### src/rtl/ram_pkg.sv
// ram_pkg: shared defaults and FSM encoding for the RAM BIST controller
package ram_pkg;
  localparam int DATA_WIDTH_D = 8;
  localparam int DEPTH_D = 16;
  localparam int ADDR_W_D = 4;
  localparam int RD_LAT_D = 1;
  typedef enum logic [2:0] {IDLE, WRITE, READ, DRAIN, DONE} state_t;
endpackage

### src/rtl/ram_bist_ctrl_if.sv
// ram_bist_ctrl_if: RAM bus between the BIST controller (master) and the RAM (slave)
interface ram_bist_ctrl_if #(parameter int DATA_WIDTH = 8, parameter int ADDR_W = 4);
  logic ram_cs;
  logic ram_wr_en;
  logic ram_out_en;
  logic [DATA_WIDTH-1:0] ram_data_in;
  logic [ADDR_W-1:0] ram_address_in;
  logic [DATA_WIDTH-1:0] ram_data_out;
  modport master(output ram_cs, ram_wr_en, ram_out_en, ram_data_in, ram_address_in, input ram_data_out);
  modport slave(input ram_cs, ram_wr_en, ram_out_en, ram_data_in, ram_address_in, output ram_data_out);
endinterface

### src/rtl/ram_bist_cmp.sv
// ram_bist_cmp: aligns expected data/address with RAM read latency and counts mismatches
module ram_bist_cmp #(
  parameter int DATA_WIDTH = 8,
  parameter int ADDR_W = 4,
  parameter int RD_LAT = 1
) (
  input  logic clk,
  input  logic rst,
  input  logic clr,
  input  logic vld,
  input  logic [DATA_WIDTH-1:0] exp_data,
  input  logic [ADDR_W-1:0] exp_addr,
  input  logic [DATA_WIDTH-1:0] rdata,
  output logic [ADDR_W:0] err_count,
  output logic [ADDR_W-1:0] fail_addr
);
  logic [RD_LAT-1:0] vld_d;
  logic [DATA_WIDTH-1:0] data_d [RD_LAT];
  logic [ADDR_W-1:0] addr_d [RD_LAT];
  logic miss;
  assign miss = vld_d[RD_LAT-1] && (rdata != data_d[RD_LAT-1]);
  always_ff @(posedge clk or posedge rst) begin
    if (rst) begin
      vld_d <= '0;
      for (int i = 0; i < RD_LAT; i++) begin
        data_d[i] <= '0;
        addr_d[i] <= '0;
      end
      err_count <= '0;
      fail_addr <= '0;
    end else begin
      for (int i = RD_LAT - 1; i > 0; i--) begin
        vld_d[i] <= vld_d[i-1];
        data_d[i] <= data_d[i-1];
        addr_d[i] <= addr_d[i-1];
      end
      vld_d[0] <= vld;
      data_d[0] <= exp_data;
      addr_d[0] <= exp_addr;
      if (clr) begin
        err_count <= '0;
        fail_addr <= '0;
      end else if (miss) begin
        if (err_count != '1) err_count <= err_count + 1'b1;
        if (err_count == '0) fail_addr <= addr_d[RD_LAT-1];
      end
    end
  end
endmodule

### src/rtl/ram_bist_ctrl.sv
// ram_bist_ctrl: write-then-read-back RAM self test with seeded address-XOR pattern
module ram_bist_ctrl
  import ram_pkg::*;
#(
  parameter int DATA_WIDTH = DATA_WIDTH_D,
  parameter int DEPTH = DEPTH_D,
  parameter int ADDR_W = ADDR_W_D,
  parameter int RD_LAT = RD_LAT_D
) (
  input  logic clk,
  input  logic rst,
  input  logic start,
  input  logic [DATA_WIDTH-1:0] seed,
  output logic busy,
  output logic done,
  output logic pass,
  output logic [ADDR_W:0] err_count,
  output logic [ADDR_W-1:0] fail_addr,
  ram_bist_ctrl_if.master ram
);
  state_t state, state_n;
  logic [ADDR_W-1:0] cnt, cnt_n;
  logic [DATA_WIDTH-1:0] seed_q, exp_data;
  logic pass_q, last, accept;
  assign last = cnt == ADDR_W'(DEPTH - 1);
  assign accept = state == IDLE && start;
  assign exp_data = DATA_WIDTH'(cnt) ^ seed_q;
  always_ff @(posedge clk or posedge rst) begin
    if (rst) begin
      state <= IDLE;
      cnt <= '0;
      seed_q <= '0;
      pass_q <= 1'b0;
    end else begin
      state <= state_n;
      cnt <= cnt_n;
      if (accept) seed_q <= seed;
      pass_q <= accept ? 1'b0 : state == DONE ? err_count == '0 : pass_q;
    end
  end
  always_comb begin
    state_n = state;
    cnt_n = cnt + 1'b1;
    case (state)
      IDLE: begin
        cnt_n = '0;
        if (start) state_n = WRITE;
      end
      WRITE: if (last) state_n = READ;
      READ: if (last) state_n = DRAIN;
      DRAIN: if (cnt == ADDR_W'(RD_LAT - 1)) begin
        state_n = DONE;
        cnt_n = '0;
      end
      default: begin
        state_n = IDLE;
        cnt_n = '0;
      end
    endcase
  end
  assign ram.ram_cs = state == WRITE || state == READ;
  assign ram.ram_wr_en = state == WRITE;
  assign ram.ram_out_en = state == READ;
  assign ram.ram_data_in = state == WRITE ? exp_data : '0;
  assign ram.ram_address_in = ram.ram_cs ? cnt : '0;
  assign busy = state == WRITE || state == READ || state == DRAIN;
  assign done = state == DONE;
  assign pass = done ? err_count == '0 : pass_q;
  ram_bist_cmp #(.DATA_WIDTH(DATA_WIDTH), .ADDR_W(ADDR_W), .RD_LAT(RD_LAT)) u_cmp (
    .clk(clk),
    .rst(rst),
    .clr(accept),
    .vld(state == READ),
    .exp_data(exp_data),
    .exp_addr(cnt),
    .rdata(ram.ram_data_out),
    .err_count(err_count),
    .fail_addr(fail_addr)
  );
endmodule
### src/flat_wrapper.sv
// flat-port wrapper written by rule: the top's interface ports become plain ports
module ram_bist_ctrl_flat import ram_pkg::*;
#(
  parameter int DATA_WIDTH = DATA_WIDTH_D,
  parameter int DEPTH = DEPTH_D,
  parameter int ADDR_W = ADDR_W_D,
  parameter int RD_LAT = RD_LAT_D
)
  (clk, rst, start, seed, busy, done, pass, err_count, fail_addr, ram_ram_cs, ram_ram_wr_en, ram_ram_out_en, ram_ram_data_in, ram_ram_address_in, ram_ram_data_out);
  ram_bist_ctrl_if #(.DATA_WIDTH(DATA_WIDTH), .ADDR_W(ADDR_W)) ram_i ();
  input  logic clk;
  input  logic rst;
  input  logic start;
  input  logic [DATA_WIDTH-1:0] seed;
  output logic busy;
  output logic done;
  output logic pass;
  output logic [ADDR_W:0] err_count;
  output logic [ADDR_W-1:0] fail_addr;
  output wire logic [$bits(ram_i.ram_cs)-1:0] ram_ram_cs;
  output wire logic [$bits(ram_i.ram_wr_en)-1:0] ram_ram_wr_en;
  output wire logic [$bits(ram_i.ram_out_en)-1:0] ram_ram_out_en;
  output wire logic [$bits(ram_i.ram_data_in)-1:0] ram_ram_data_in;
  output wire logic [$bits(ram_i.ram_address_in)-1:0] ram_ram_address_in;
  input wire logic [$bits(ram_i.ram_data_out)-1:0] ram_ram_data_out;
  assign ram_ram_cs = ram_i.ram_cs;
  assign ram_ram_wr_en = ram_i.ram_wr_en;
  assign ram_ram_out_en = ram_i.ram_out_en;
  assign ram_ram_data_in = ram_i.ram_data_in;
  assign ram_ram_address_in = ram_i.ram_address_in;
  assign ram_i.ram_data_out = ram_ram_data_out;
  ram_bist_ctrl #(.DATA_WIDTH(DATA_WIDTH), .DEPTH(DEPTH), .ADDR_W(ADDR_W), .RD_LAT(RD_LAT)) u_core (.clk(clk), .rst(rst), .start(start), .seed(seed), .busy(busy), .done(done), .pass(pass), .err_count(err_count), .fail_addr(fail_addr), .ram(ram_i));
endmodule
### config.mk
export PLATFORM = asap7
export DESIGN_NAME = ram_bist_ctrl_flat
export DESIGN_NICKNAME = d
export VERILOG_FILES = /design/src/rtl/ram_pkg.sv /design/src/rtl/ram_bist_ctrl_if.sv /design/src/rtl/ram_bist_cmp.sv /design/src/rtl/ram_bist_ctrl.sv /design/src/flat_wrapper.sv
export SDC_FILE = /design/constraint.sdc
export NUM_CORES = 1
export LEC_CHECK = 0
export BUFFER_PORTS_ARGS = -buffer_cell BUFx4_ASAP7_75t_R
export CORE_MARGIN = 2
export CORE_UTILIZATION = 50
export CORNER = WC
export CTS_CLUSTER_SIZE = 24
export DETAILED_ROUTE_END_ITERATION = 8
export PLACE_DENSITY = 0.75
export SLEW_MARGIN = 20
export SYNTH_ARGS = -nofsm -noshare
export SYNTH_HDL_FRONTEND = slang
export SYNTH_SLANG_ARGS = --single-unit
### constraint.sdc
# times in ps, capacitances in fF
create_clock -name clk -period 480 [get_ports clk]
set_input_delay 48 -clock clk [delete_from_list [all_inputs] [get_ports clk]]
set_output_delay 48 -clock clk [all_outputs]
set_load 2 [all_outputs]
Yosys cells after proc, flatten, opt, wreduce, memory -nomap -nowiden. Cells that the tools add are included.

Register bits: 38. Input port bits: 19. Output and inout bits: 27. Logic and storage cells: 56.

Add/subtract/negate cells: 2. Eq/ne operators: 11. Mux-type cells: 18. Bitwise gates (word level): 1. Reductions and logical operators: 15.

Operators by type and width (count): 4-bit two-way mux (5); 5-bit two-way mux (3); 3-bit two-way mux (4); 3-bit one-hot mux with 4 select lines (1); 8-bit two-way mux (1); 8-bit != test (1); 4-bit one-hot mux with 2 select lines (1); 2-bit nonzero test (4); 4-bit by 8-bit bitwise XOR with 8-bit output (1); 3-bit by 2-bit equality test with 1-bit output (second input constant) (2); 2-bit by 1-bit != test with 1-bit output (second input constant) (3); 5-bit by 1-bit adder with 5-bit output (second input constant) (1); 5-bit zero test (1); 5-bit != test (second input constant) (1); 4-bit by 1-bit adder with 4-bit output (second input constant) (1); 4-bit equality test (second input constant) (1); 4-bit zero test (1); 2-bit AND reduction (2); 4-bit AND reduction (1); 3-bit by 1-bit equality test with 1-bit output (second input constant) (1); 3-bit equality test (second input constant) (1); 3-bit zero test (1); 1-bit two-way mux (3); 1-bit logical AND (2); other kinds (3) (4).

Depth between registers and ports, before layout. Gate-level depths: netlist of run 1.

Word-level depth: 4. Gate-level depth with buffers: 7. Depth with buffers taken out: 5.

Hierarchy. From an unflattened synthesis of run 1, not the netlist that was laid out.

Cells, all modules: 183. Area, all modules: 28.460 um^2.

Modules (own cells, without submodules): ram_bist_cmp (times used 1, cells each 82, area each 14.230 um^2, sequential area each 8.340 um^2); ram_bist_ctrl (times used 1, cells each 101, area each 14.230 um^2, sequential area each 6.065 um^2).

Least setup slack after synthesis of run 1. OpenSTA, ideal clock, no wires.

Path type: register to register. From: register u_core.cnt[1]. To: register u_core.state[0]. Library setup time: 32.5 ps. Arrival time: 346.9 ps. Required time: 447.5 ps. Setup slack: 100.7 ps. Stages on the path, launching flop included: 7. Clock period less this slack: 379.3 ps. Path through: DFFASRHQNx1 -> OR3x1 -> OR2x2 -> OA211x2 -> INVx1 -> OA211x2 -> BUFx6f.

Word-level cells in the longest chain between the ends: 3.

Ends and longest elaborated chain: from (decl) (RTL line ram_bist_ctrl.sv:22) `logic [ADDR_W-1:0] cnt, cnt_n;`; from (signal assigned) (RTL line ram_bist_ctrl.sv:36) `cnt <= cnt_n;`; 4-bit equality test or 4-bit zero test (tied branches) (RTL line ram_bist_ctrl.sv:25, ram_bist_ctrl.sv:51); 2-bit by 1-bit != test with 1-bit output (no source line); 4-bit AND reduction (no source line) *; to (signal assigned) (RTL line ram_bist_ctrl.sv:35) `state <= state_n;`; to (decl) (RTL line ram_bist_ctrl.sv:21) `state_t state, state_n;`.

Every way passes the cells marked *; elsewhere a longest branch is shown, timed or not. A chain may end at the register's enable or synchronous reset.

Final worst setup path of run 1.
From: register u_core.u_cmp.err_count[4]. To: output port pass.

Word-level cells in the longest chain between the ends: 2.

Ends and longest elaborated chain: from (decl) (RTL line ram_bist_cmp.sv:14) `output logic [ADDR_W:0] err_count,`; from (signal assigned) (RTL line ram_bist_cmp.sv:44) `if (err_count != '1) err_count <= err_count + 1'b1;`; 5-bit zero test (RTL line ram_bist_ctrl.sv:68) `assign pass = done ? err_count == '0 : pass_q;`; 1-bit two-way mux (RTL line ram_bist_ctrl.sv:68); to (decl) (RTL line flat_wrapper.sv:17) `output logic pass;`.

No other way between the ends.

==> summary.txt, run 1 <==
Status
  – Outcome: finished, final reports clean

Synth
  – Sequential area share after synthesis: 0.5059
  – Most numerous cell in the Yosys netlist: DFFASRHQNx1
  – Synth top area share: 0.5059
  – Yosys top cell by area: DFFASRHQNx1
  – Fraction of registers with async set/reset: 1.000
  – Top cells by area, synth: DFFASRHQNx1 (51%), XOR2x2 (7.3%), BUFx6f (3.6%), INVx1 (3.5%), OA211x2 (3.3%)
  – Predominant post-synthesis flop cell: DFFASRHQNx1
  – Post-synth top cells: DFFASRHQNx1 (38), INVx1 (23), XOR2x2 (13)
  – Ys Warns: 1
  – Syn avg cell area: 0.1539 µm²
  – Yosys cell types: 27
  – Syn Inst Count: 185
  – Netlist Area Pre-Place: 28.48 µm²
  – #FFs+latches synth: 38

GRT
  – Largest net degree at the start of global routing: 39
  – Global-route usage over all layers: 0.04908
  – Vias in the first global route: 1774
  – First-pass GRT wire length: 846 µm
  – Gr ovfl total: 0

Routing
  – Max Used Layer: M5
  – Drc violations: 0
  – Final wirelength: 517 µm
  – Via count: 1830
  – DR iter-0 viols: 33
  – M3 WL: 263 µm
  – M4 wire length: 41 µm
  – Post-DR vias/cell: 5.579
  – DRT M2 WL: 169 µm
  – TritonRoute pass-1 iters: 2
  – Routed len/inst: 1.576 µm
  – ANT nets after route: 0

Clocking
  – H-tree Lvls: 2
  – Clock latency on the worst-skew pair: 78 ps
  – Worst-path clk slew: 50 ps
  – Root buffer cell: BUFx2
  – Clock buffer depth: 2
  – CTS tree: done
  – Sink Count: 38
  – Total CTS buffers: 5

Setup path
  – Crit-path max FO: 3
  – Worst setup EP type: primary output
  – Critical path class: flop to primary output
  – Flop2flop setup slack: 93 ps
  – CP bufs+invs: 2
  – Slowest Stage Delay on Critical Path: 116 ps
  – Worst Path Required: 432 ps
  – Slowest-stage cell, CP: DFFASRHQNx1
  – Worst Setup Start Kind: flop
  – Crit-path cells: INVx2 > OR5x1 > OR3x1 > OAI21x1 > BUFx4
  – Crit path DAT: 417 ps
  – CP delay by family, top: simple AND/OR/NAND/NOR gates

Final layout
  – Post-route cell area: 36.55 µm²
  – Synth-to-Final Area Change: 28.37%
  – # fillers: 332
  – Final Net Count: 292
  – Fraction of layout cells with a size suffix above 1: 0.4635
  – FF+latch area: 14.41 µm²
  – Multi-input gate area: 11.14 µm²
  – # diodes: 0

Floorplan
  – Initial Util: 0.5242
  – Die H: 11.55 µm
  – Core area: 54.33 µm²
  – Row cnt: 27
  – Die area: 133.3 µm²
  – IO Count: 46
  – Die Wd: 11.55 µm

Timing
  – Max Clock Freq: 2152 MHz
  – Slew headroom: 0.4654
  – RSZ-0062 raised after global routing: no
  – Final Max Slew Viols: 0
  – Final setup vio count: 0
  – Tcrit/Tclk final: 0.9682
  – Hold Violations, Final: 0
  – Clock Skew: 8.472 ps
  – Setup TNS Final: 0 ps
  – Tmin final: 464.8 ps
  – Hold_ws: 7.825 ps
  – Slew @ Worst Pin: 171.1 ps

Power
  – PD cells: 11510 nW/µm²
  – Maximum VDD drop: 0.002312 V
  – Total power: 0.4208 mW
  – Static Leakage: 389.8 nW

Placement
  – Final GP Congestion: 0.5430
  – Cell Area, Placed: 34.98 µm²
  – Post-DP HPWL: 404.1 µm
  – IO buf count: 45

Job
  – Max_cap viols: 0

Worst hold path
  – Min-delay worst type: input pin to flop
==> final timing paths <==
kind | startpoint | end | cells after the start
max in group asynchronous | rst | u_core.seed_q[7] | 2
worst max register to register | u_core.state[2] | u_core.seed_q[0] | 5
worst min-delay path | seed[4] | u_core.seed_q[4] | 2
worst min register to register | u_core.seed_q[4] | u_core.u_cmp.data_d[4] | 1
min in group asynchronous | rst | u_core.cnt[3] | 2
worst max-delay path | u_core.u_cmp.err_count[4] | pass | 5
==> cell type report <==
cell class | instances | area share
Sequential cell | 38 | 0.3941
Tap cell | 54 | 0.04308
Tie cell | 38 | 0.04547
Timing Repair Buffer | 59 | 0.1540
Clock buffer | 8 | 0.02234
Multi-Input combinational cell | 103 | 0.3047
Inverter | 28 | 0.03630
==> logic make-up (layout without fill, tap and decap cells) <==
group / count (synthesis) / in the layout / synth area share
AND/OR/NAND/NOR: 59 / 59 / 0.1992
other: 1 / 38 / 0.001536
buffers and inverters: 43 / 95 / 0.1039
AO/OA/AOI/OAI: 31 / 31 / 0.1162
flip-flops: 38 / 38 / 0.5059
XOR/XNOR: 13 / 13 / 0.07322
==> sequential cells by signal, summed over array words and instances (netlist names) <==
name,count
u_core.seed_q,8
u_core.u_cmp.data_d,8
u_core.u_cmp.err_count,5
u_core.cnt,4
u_core.u_cmp.addr_d,4
u_core.u_cmp.fail_addr,4
u_core.state,3
u_core.pass_q,1
u_core.u_cmp.vld_d,1
==> per-stage QoR <==
step	setup slack, ps	cells	utilization
final	15.24	328	0.6728
after global routing	0.8808	328	0.6728
after CTS	1.359	324	0.6659
after detailed placement	93.24	311	0.6439
after global placement	95.33	311	0.6439
after floorplan	100.7	222	-
==> power by group <==
group / total (mW) / internal [mW] / switching [mW] / leakage, nW
combinational: 0.237 / 0.139 / 0.0985 / 287
clock: 0.0447 / 0.0222 / 0.0225 / 13.2
sequential: 0.139 / 0.118 / 0.0209 / 89.4
==> cells in the final DEF (no fill, tap or decap), types with 8 or more instances in the layout <==
cell,count
NAND2x1,8
AND2x2,9
OA211x2,8
INVx1,22
BUFx2,19
DFFASRHQNx1,38
OA21x2,9
TIEHIx1,38
XOR2x2,13
BUFx4,45
==> per-layer routing <==
metal,up-vias,global-route usage
M2,974,0.09253
M3,91,0.1005
M5,0,0.03062
M7,-,0
M1,724,-
M4,41,0.01653
M6,0,0
==> timing repair <==
item / in CTS / in global routing
hold buffers: 0 / 3
setup buffers: 5 / 1
resized for setup: 0 / 2
pin swaps: 0 / 1
setup endpoints to repair: 5 / 6
endpoints found under the hold margin: 0 / 3
Power figures use the tool's default switching activity.
==> run 2, diff against run 1 <==
- SYNTH_HIERARCHICAL: not set -> 1
- SYNTH_MINIMUM_KEEP_SIZE: not set -> 0
==> summary.txt, run 2 <==
Placement
  – Post-DP HPWL: 432.2 µm (+7.0%)
  – Worst slack at placement: 68.48 ps (-24.75 ps)
  – IO buf count: 45 (unchanged)
  – Final GP Congestion: 0.5776 (+6.4%)

GRT
  – Largest net degree at the start of global routing: 19 (-51%)
  – First-pass GRT wire length: 860 µm (+1.7%)
  – Grt M4 use: 0.01889 (+0.002361)
  – Global-route track usage on M2: 0.09947 (+0.006938)
  – Gr ovfl total: 0 (unchanged)
  – Grt M3 use: 0.1027 (+0.002253)
  – Busiest grt layer: M3
  – Global-route usage over all layers: 0.04921 (+0.0001311)
  – Vias in the first global route: 1718 (-3.2%)

Routing
  – Routed len/inst: 1.609 µm (+2.1%)
  – Via count: 1895 (+3.6%)
  – TritonRoute pass-1 iters: 4 (+2)
  – Drc violations: 0 (unchanged)
  – Post-DR vias/cell: 5.885 (+5.5%)
  – DR iter-0 viols: 81 (+150%)
  – ANT nets after route: 0 (unchanged)
  – Final wirelength: 518 µm (+0.19%)

Final layout
  – Synth-to-Final Area Change: 28.02%
  – Final Net Count: 287 (-1.7%)
  – Commonest non-fill, non-tap cell in the layout: BUFx4
  – # diodes: 0 (unchanged)
  – Biggest registers after layout: u_core/seed_q: 8 flops, u_core/u_cmp/data_d: 8 flops, u_core/u_cmp/err_count: 5 flops
  – Most frequent cells in the layout: BUFx4 (44), DFFASRHQNx1 (38), TIEHIx1 (38)
  – Fraction of layout cells with a size suffix above 1: 0.3881 (-0.07544)

Timing
  – Final Max Slew Viols: 0 (unchanged)
  – Post-route setup slack: 23.86 ps (+8.617 ps)
  – Setup TNS Final: 0 ps (unchanged)
  – Slew @ Worst Pin: 225.3 ps (+54.28 ps)
  – Clock Skew: 8.214 ps (-0.2585 ps)
  – Hold_ws: 10.17 ps (+2.346 ps)
  – Slew headroom: 0.2958 (-0.1696)
  – Max Clock Freq: 2192 MHz (+1.9%)
  – RSZ-0062 raised after global routing: no
  – Hold Violations, Final: 0 (unchanged)
  – Tmin final: 456.1 ps (-8.617 ps)
  – Tcrit/Tclk final: 0.9503 (-0.01795)
  – Final setup vio count: 0 (unchanged)

Clocking
  – Clock latency on the worst-skew pair: 77 ps (about the same)
  – Total CTS buffers: 5 (unchanged)
  – Root buffer cell: BUFx2
  – CTS tree: done
  – Sink Count: 38 (unchanged)
  – H-tree Lvls: 2 (unchanged)
  – Hold-fix buffers at CTS: 0 (unchanged)
  – Worst-path clk slew: 52 ps (about the same)
  – Clock buffer depth: 2 (unchanged)

Power
  – Internal Power: 0.2614 mW (-6.2%)
  – Maximum VDD drop: 0.002518 V (+8.9%)
  – Switching power total: 0.1366 mW (-3.7%)
  – Clk pwr share: 0.110 (+0.004)
  – Static Leakage: 381.5 nW (-2.1%)
  – Register share of total power: 0.344 (+0.015)
  – Switching part of the total: 0.3430 (+0.005792)
  – PD cells: 10930 nW/µm² (-5.0%)
  – Logic pwr share: 0.546 (-0.018)

Status
  – Outcome: finished, final reports clean

Synth
  – Most numerous cell in the Yosys netlist: DFFASRHQNx1
  – Yosys cell types: 32 (+19%)
  – Top cells by area, synth: DFFASRHQNx1 (51%), XOR2x1 (4.9%), INVx1 (4.3%), AND2x2 (3.4%), AO21x1 (3.4%)
  – Ys Warns: 34 (+33)
  – Predominant post-synthesis flop cell: DFFASRHQNx1
  – Yosys top cell by area: DFFASRHQNx1
  – Netlist Area Pre-Place: 28.46 µm² (about the same)
  – Syn avg cell area: 0.1555 µm² (+1.0%)
  – Fraction of registers with async set/reset: 1.000 (unchanged)
  – Post-synth top cells: DFFASRHQNx1 (38), INVx1 (28), AND2x2 (11), AO21x1 (11), AND3x1 (10)
  – Sequential area share after synthesis: 0.5061 (about the same)
  – Syn Inst Count: 183 (-1.1%)
  – Synth top area share: 0.5061 (about the same)
  – #FFs+latches synth: 38 (unchanged)

Setup path
  – Reg2reg start: u_core/state[2]
  – Worst Path Required: 432 ps (about the same)
  – Worst Setup Start Kind: flop
  – Crit path launch: u_core/u_cmp/err_count[2]
  – Critical path class: flop to primary output
  – Crit-path max FO: 6 (+3)
  – Crit path DAT: 408 ps (-9 ps)
  – Flop2flop setup slack: 64 ps (-29 ps)
  – Reg2reg path depth: 5 (unchanged)
  – Worst R2R End: u_core/u_cmp/fail_addr[0]
  – Worst setup EP type: primary output
  – CP Capture Point: pass

Floorplan
  – Die area: 133.3 µm² (about the same)
  – IO Count: 46 (unchanged)
  – Die Wd: 11.54 µm (about the same)
  – Row cnt: 27 (unchanged)
  – Initial Util: 0.5239 (about the same)
  – Die H: 11.54 µm (about the same)
  – Core area: 54.33 µm² (unchanged)

Worst hold path
  – Hold Startpoint: seed[3]
  – Min-delay worst type: input pin to flop

Job
  – Max_cap viols: 0 (unchanged)
-- run 2: cell count changes after synthesis, sizes merged, moves of 3 or more --
cell / before / now
AO21: 6 / 11
NOR2: 8 / 3
OR2: 5 / 0
AND3: 7 / 11
BUF: 15 / 11
OR3: 7 / 3
OAI21: 5 / 2
-- run 2: logic make-up (layout without fill, tap and decap cells) --
kind of cell	Yosys count	count (layout)	share of synthesized area
simple gates	53	53	0.1870
buf+inv	40	89	0.08504
flops	38	38	0.5061
compound gates	34	34	0.1245
xor+xnor	16	16	0.09426
other cells	2	38	0.003074
-- run 2: how the worst min path moves through the flow --
stage	end	slack [ps]	cells past startpoint
floorplan	u_core/seed_q[4]	63	1
global placement	u_core/u_cmp/data_d[6]	77	1
detailed placement	u_core/u_cmp/data_d[4]	78	1
CTS	u_core/seed_q[3]	7	2
global route	u_core/seed_q[7]	2	2
finish	u_core/seed_q[3]	10	2
-- run 2: critical path, stage by stage, from the launching register on --
cell	delay [ps]
DFFASRHQNx1	120
INVx1	29
OR4x1	57
OR4x1	65
OAI21x1	22
BUFx4f	37
-- run 2: power by group through the flow --
stage	Sequential (mW)	Combinational (mW)	Clock [mW]
floorplan	0.138	0.157	0
global placement	0.141	0.214	0
detailed placement	0.142	0.214	0
CTS	0.138	0.217	0.0444
global route	0.139	0.228	0.0464
finish	0.137	0.217	0.0440
-- run 2: area by class of cell --
class / count / area [µm²]
well taps: 54 / 1.575
clock buffers: 7 / 0.7727
fillers: 282 / 17.89
repair buffers: 53 / 5.190
inverters: 29 / 1.283
flip-flops and latches: 38 / 14.41
multi-input cells: 103 / 11.55
tie cells: 38 / 1.662
-- run 2: metal layers --
layer / routed length (µm) / vias up
M7: 0 / -
M3: 276 / 119
M1: - / 710
M6: 0 / 0
M5: 27 / 0
M2: 174 / 1027
M4: 40 / 39
-- run 2: through the flow --
step                utilization  std cells  total power [mW]  instance area [µm²]
finish                   0.6707        322            0.3984                36.44
global route             0.6707        322            0.4136                36.44
CTS                      0.6664        319            0.3995                36.20
detailed placement       0.6508        311            0.3561                35.36
global placement         0.6508        311            0.3550                35.36
floorplan                     -        219            0.2946                30.03
-- run 2: repair_timing --
action / CTS / global route
setup buffers: 1 / 3
pin swaps: 0 / 0
endpoints found under the setup margin: 1 / 1
gates resized for setup: 0 / 1
==> run 3, diff against run 2 <==
- CORE_ASPECT_RATIO: not set -> 1.5
- SYNTH_HIERARCHICAL: 1 -> not set
- SYNTH_MINIMUM_KEEP_SIZE: 0 -> not set
==> summary.txt, run 3 (same netlist as run 1, synthesis figures left out) <==
Timing
  – Setup TNS Final: 0 ps (unchanged)
  – Clock Skew: 6.818 ps (-1.396 ps)
  – Final Max Slew Viols: 0 (unchanged)
  – Slew headroom: 0.4539 (+0.1581)
  – Hold Violations, Final: 0 (unchanged)
  – Final setup vio count: 0 (unchanged)
  – Tmin final: 453.2 ps (-2.956 ps)
  – Tcrit/Tclk final: 0.9441 (-0.006159)
  – Max Clock Freq: 2207 MHz (+0.65%)
  – Slew @ Worst Pin: 174.7 ps (-50.60 ps)
  – RSZ-0062 raised after global routing: no

Final layout
  – Commonest non-fill, non-tap cell in the layout: BUFx4
  – Post-route cell area: 37.12 µm² (+1.9%)
  – Most frequent cells in the layout: BUFx4 (45), DFFASRHQNx1 (38), TIEHIx1 (38)
  – Biggest registers after layout: u_core.seed_q: 8 flops, u_core.u_cmp.data_d: 8 flops, u_core.u_cmp.err_count: 5 flops
  – Synth-to-Final Area Change: 30.36%
  – Fraction of layout cells with a size suffix above 1: 0.4621 (+0.07403)
  – Final core occ: 0.6828 (+0.01206)
  – Final Net Count: 295 (+2.8%)
  – # diodes: 0 (unchanged)
  – Fin cells: 343 (+6.5%)

Placement
  – Post-DP HPWL: 421.3 µm (-2.5%)
  – Final GP Congestion: 0.5380 (-6.9%)
  – Cell Area, Placed: 35.41 µm² (+0.16%)
  – IO buf count: 45 (unchanged)
  – Post-Place Cells: 324 (+4.2%)

Job
  – Max_cap viols: 0 (unchanged)

Clocking
  – CTS tree: done
  – Worst-path clk slew: 50 ps (about the same)
  – Clock latency on the worst-skew pair: 77 ps (about the same)
  – Sink Count: 38 (unchanged)
  – Cts repair resizes: 0 (unchanged)
  – H-tree Lvls: 2 (unchanged)
  – Hold-fix buffers at CTS: 0 (unchanged)
  – Total CTS buffers: 5 (unchanged)
  – Root buffer cell: BUFx2
  – Clock buffer depth: 2 (unchanged)

Routing
  – TritonRoute pass-1 iters: 3 (-1)
  – Final wirelength: 545 µm (+5.2%)
  – Via count: 1927 (+1.7%)
  – Drc violations: 0 (unchanged)
  – Post-DR vias/cell: 5.618 (-4.5%)
  – ANT nets after route: 0 (unchanged)
  – Routed len/inst: 1.589 µm (-1.2%)
  – DR iter-0 viols: 38 (-53%)

Status
  – Outcome: finished, final reports clean

Power
  – PD cells: 11490 nW/µm² (+5.1%)
  – Maximum VDD drop: 0.002187 V (-13%)
  – Static Leakage: 394.8 nW (+3.5%)
  – Total power: 0.4267 mW (+7.1%)

Floorplan
  – Initial Util: 0.5237 (about the same)
  – Die Wd: 10.16 µm (-12%)
  – IO Count: 46 (unchanged)
  – Row cnt: 33 (+22%)
  – Core area: 54.37 µm² (about the same)
  – Die H: 13.24 µm (+15%)
  – Die area: 134.6 µm² (+0.97%)

GRT
  – Vias in the first global route: 1772 (+3.1%)
  – First-pass GRT wire length: 878 µm (+2.1%)
  – Largest net degree at the start of global routing: 39 (+20)
  – Global-route usage over all layers: 0.05079 (+0.001587)
  – Gr ovfl total: 0 (unchanged)

Setup path
  – Worst Path Required: 432 ps (about the same)
  – Crit path DAT: 405 ps (-3 ps)
  – Worst setup EP type: primary output
  – Critical path class: flop to primary output
  – Worst Setup Start Kind: flop
  – Crit-path max FO: 3 (-3)

Worst hold path
  – Min-delay worst type: input pin to flop
[run 3: cell count changes in the layout (fill, tap and decap cells not counted), moves of 4 or more]
cell	change
INVx2	+4
OR3x1	+4
INVx1	-6
BUFx2	+8
NOR2x1	+5
OR2x2	+5
XOR2x2	+7
XOR2x1	-8
AO21x1	-5
[run 3: per-stage QoR]
stage | hold WS, ps | worst slack, ps
floorplan | 62.85 | 100.7
global placement | 74.47 | 92.81
detailed placement | 76.01 | 89.96
CTS | 5.724 | 0.4749
global route | 1.141 | 5.365
finish | 7.449 | 26.82
[run 3: power by group]
| part | internal (mW) | switching (mW) |
|---|---|---|
| Combinational | 0.140 | 0.104 |
| Sequential | 0.118 | 0.0178 |
| Clock | 0.0247 | 0.0223 |
[run 3: path summary, 6_finish.rpt]
check / start / to / slack [ps] / cells after the start
max: u_core.u_cmp.err_count[4] / pass / 27 / 5
min: seed[0] / u_core.seed_q[0] / 7 / 2
max reg2reg: u_core.u_cmp.err_count[1] / u_core.u_cmp.err_count[2] / 85 / 6
min reg2reg: u_core.seed_q[4] / u_core.u_cmp.data_d[4] / 70 / 1
max in group asynchronous: rst / u_core.state[2] / 416 / 2
min in group asynchronous: rst / u_core.cnt[0] / 12 / 2
[run 3: final cells by class]
class	count	area [µm²]
fill	270	17.25
clock buffer	8	0.8894
tap	66	1.925
sequential	38	14.41
tie	38	1.662
multi-input combinational	103	11.07
inverter	28	1.327
timing repair buffer	62	5.847
[run 3: repair_timing]
action                     in CTS  in global routing
setup buffers                   3                  8
pin swaps                       0                  1
setup endpoints to repair       1                 14
[run 3: metal layers]
| metal | up-vias | global-route usage | routed length (µm) |
|---|---|---|---|
| M1 | 730 | - | - |
| M2 | 1056 | 0.09696 | 179 |
| M3 | 109 | 0.1056 | 283 |
| M4 | 32 | 0.02305 | 52 |
| M5 | 0 | 0.02222 | 30 |
| M6 | 0 | 0 | 0 |
| M7 | - | 0 | 0 |
[run 3: critical path, stage by stage, from the launching register on]
cell and delay (ps):
DFFASRHQNx1 113, INVx2 22, OR5x1 73, OR3x1 55
OAI21x1 19, BUFx4 45
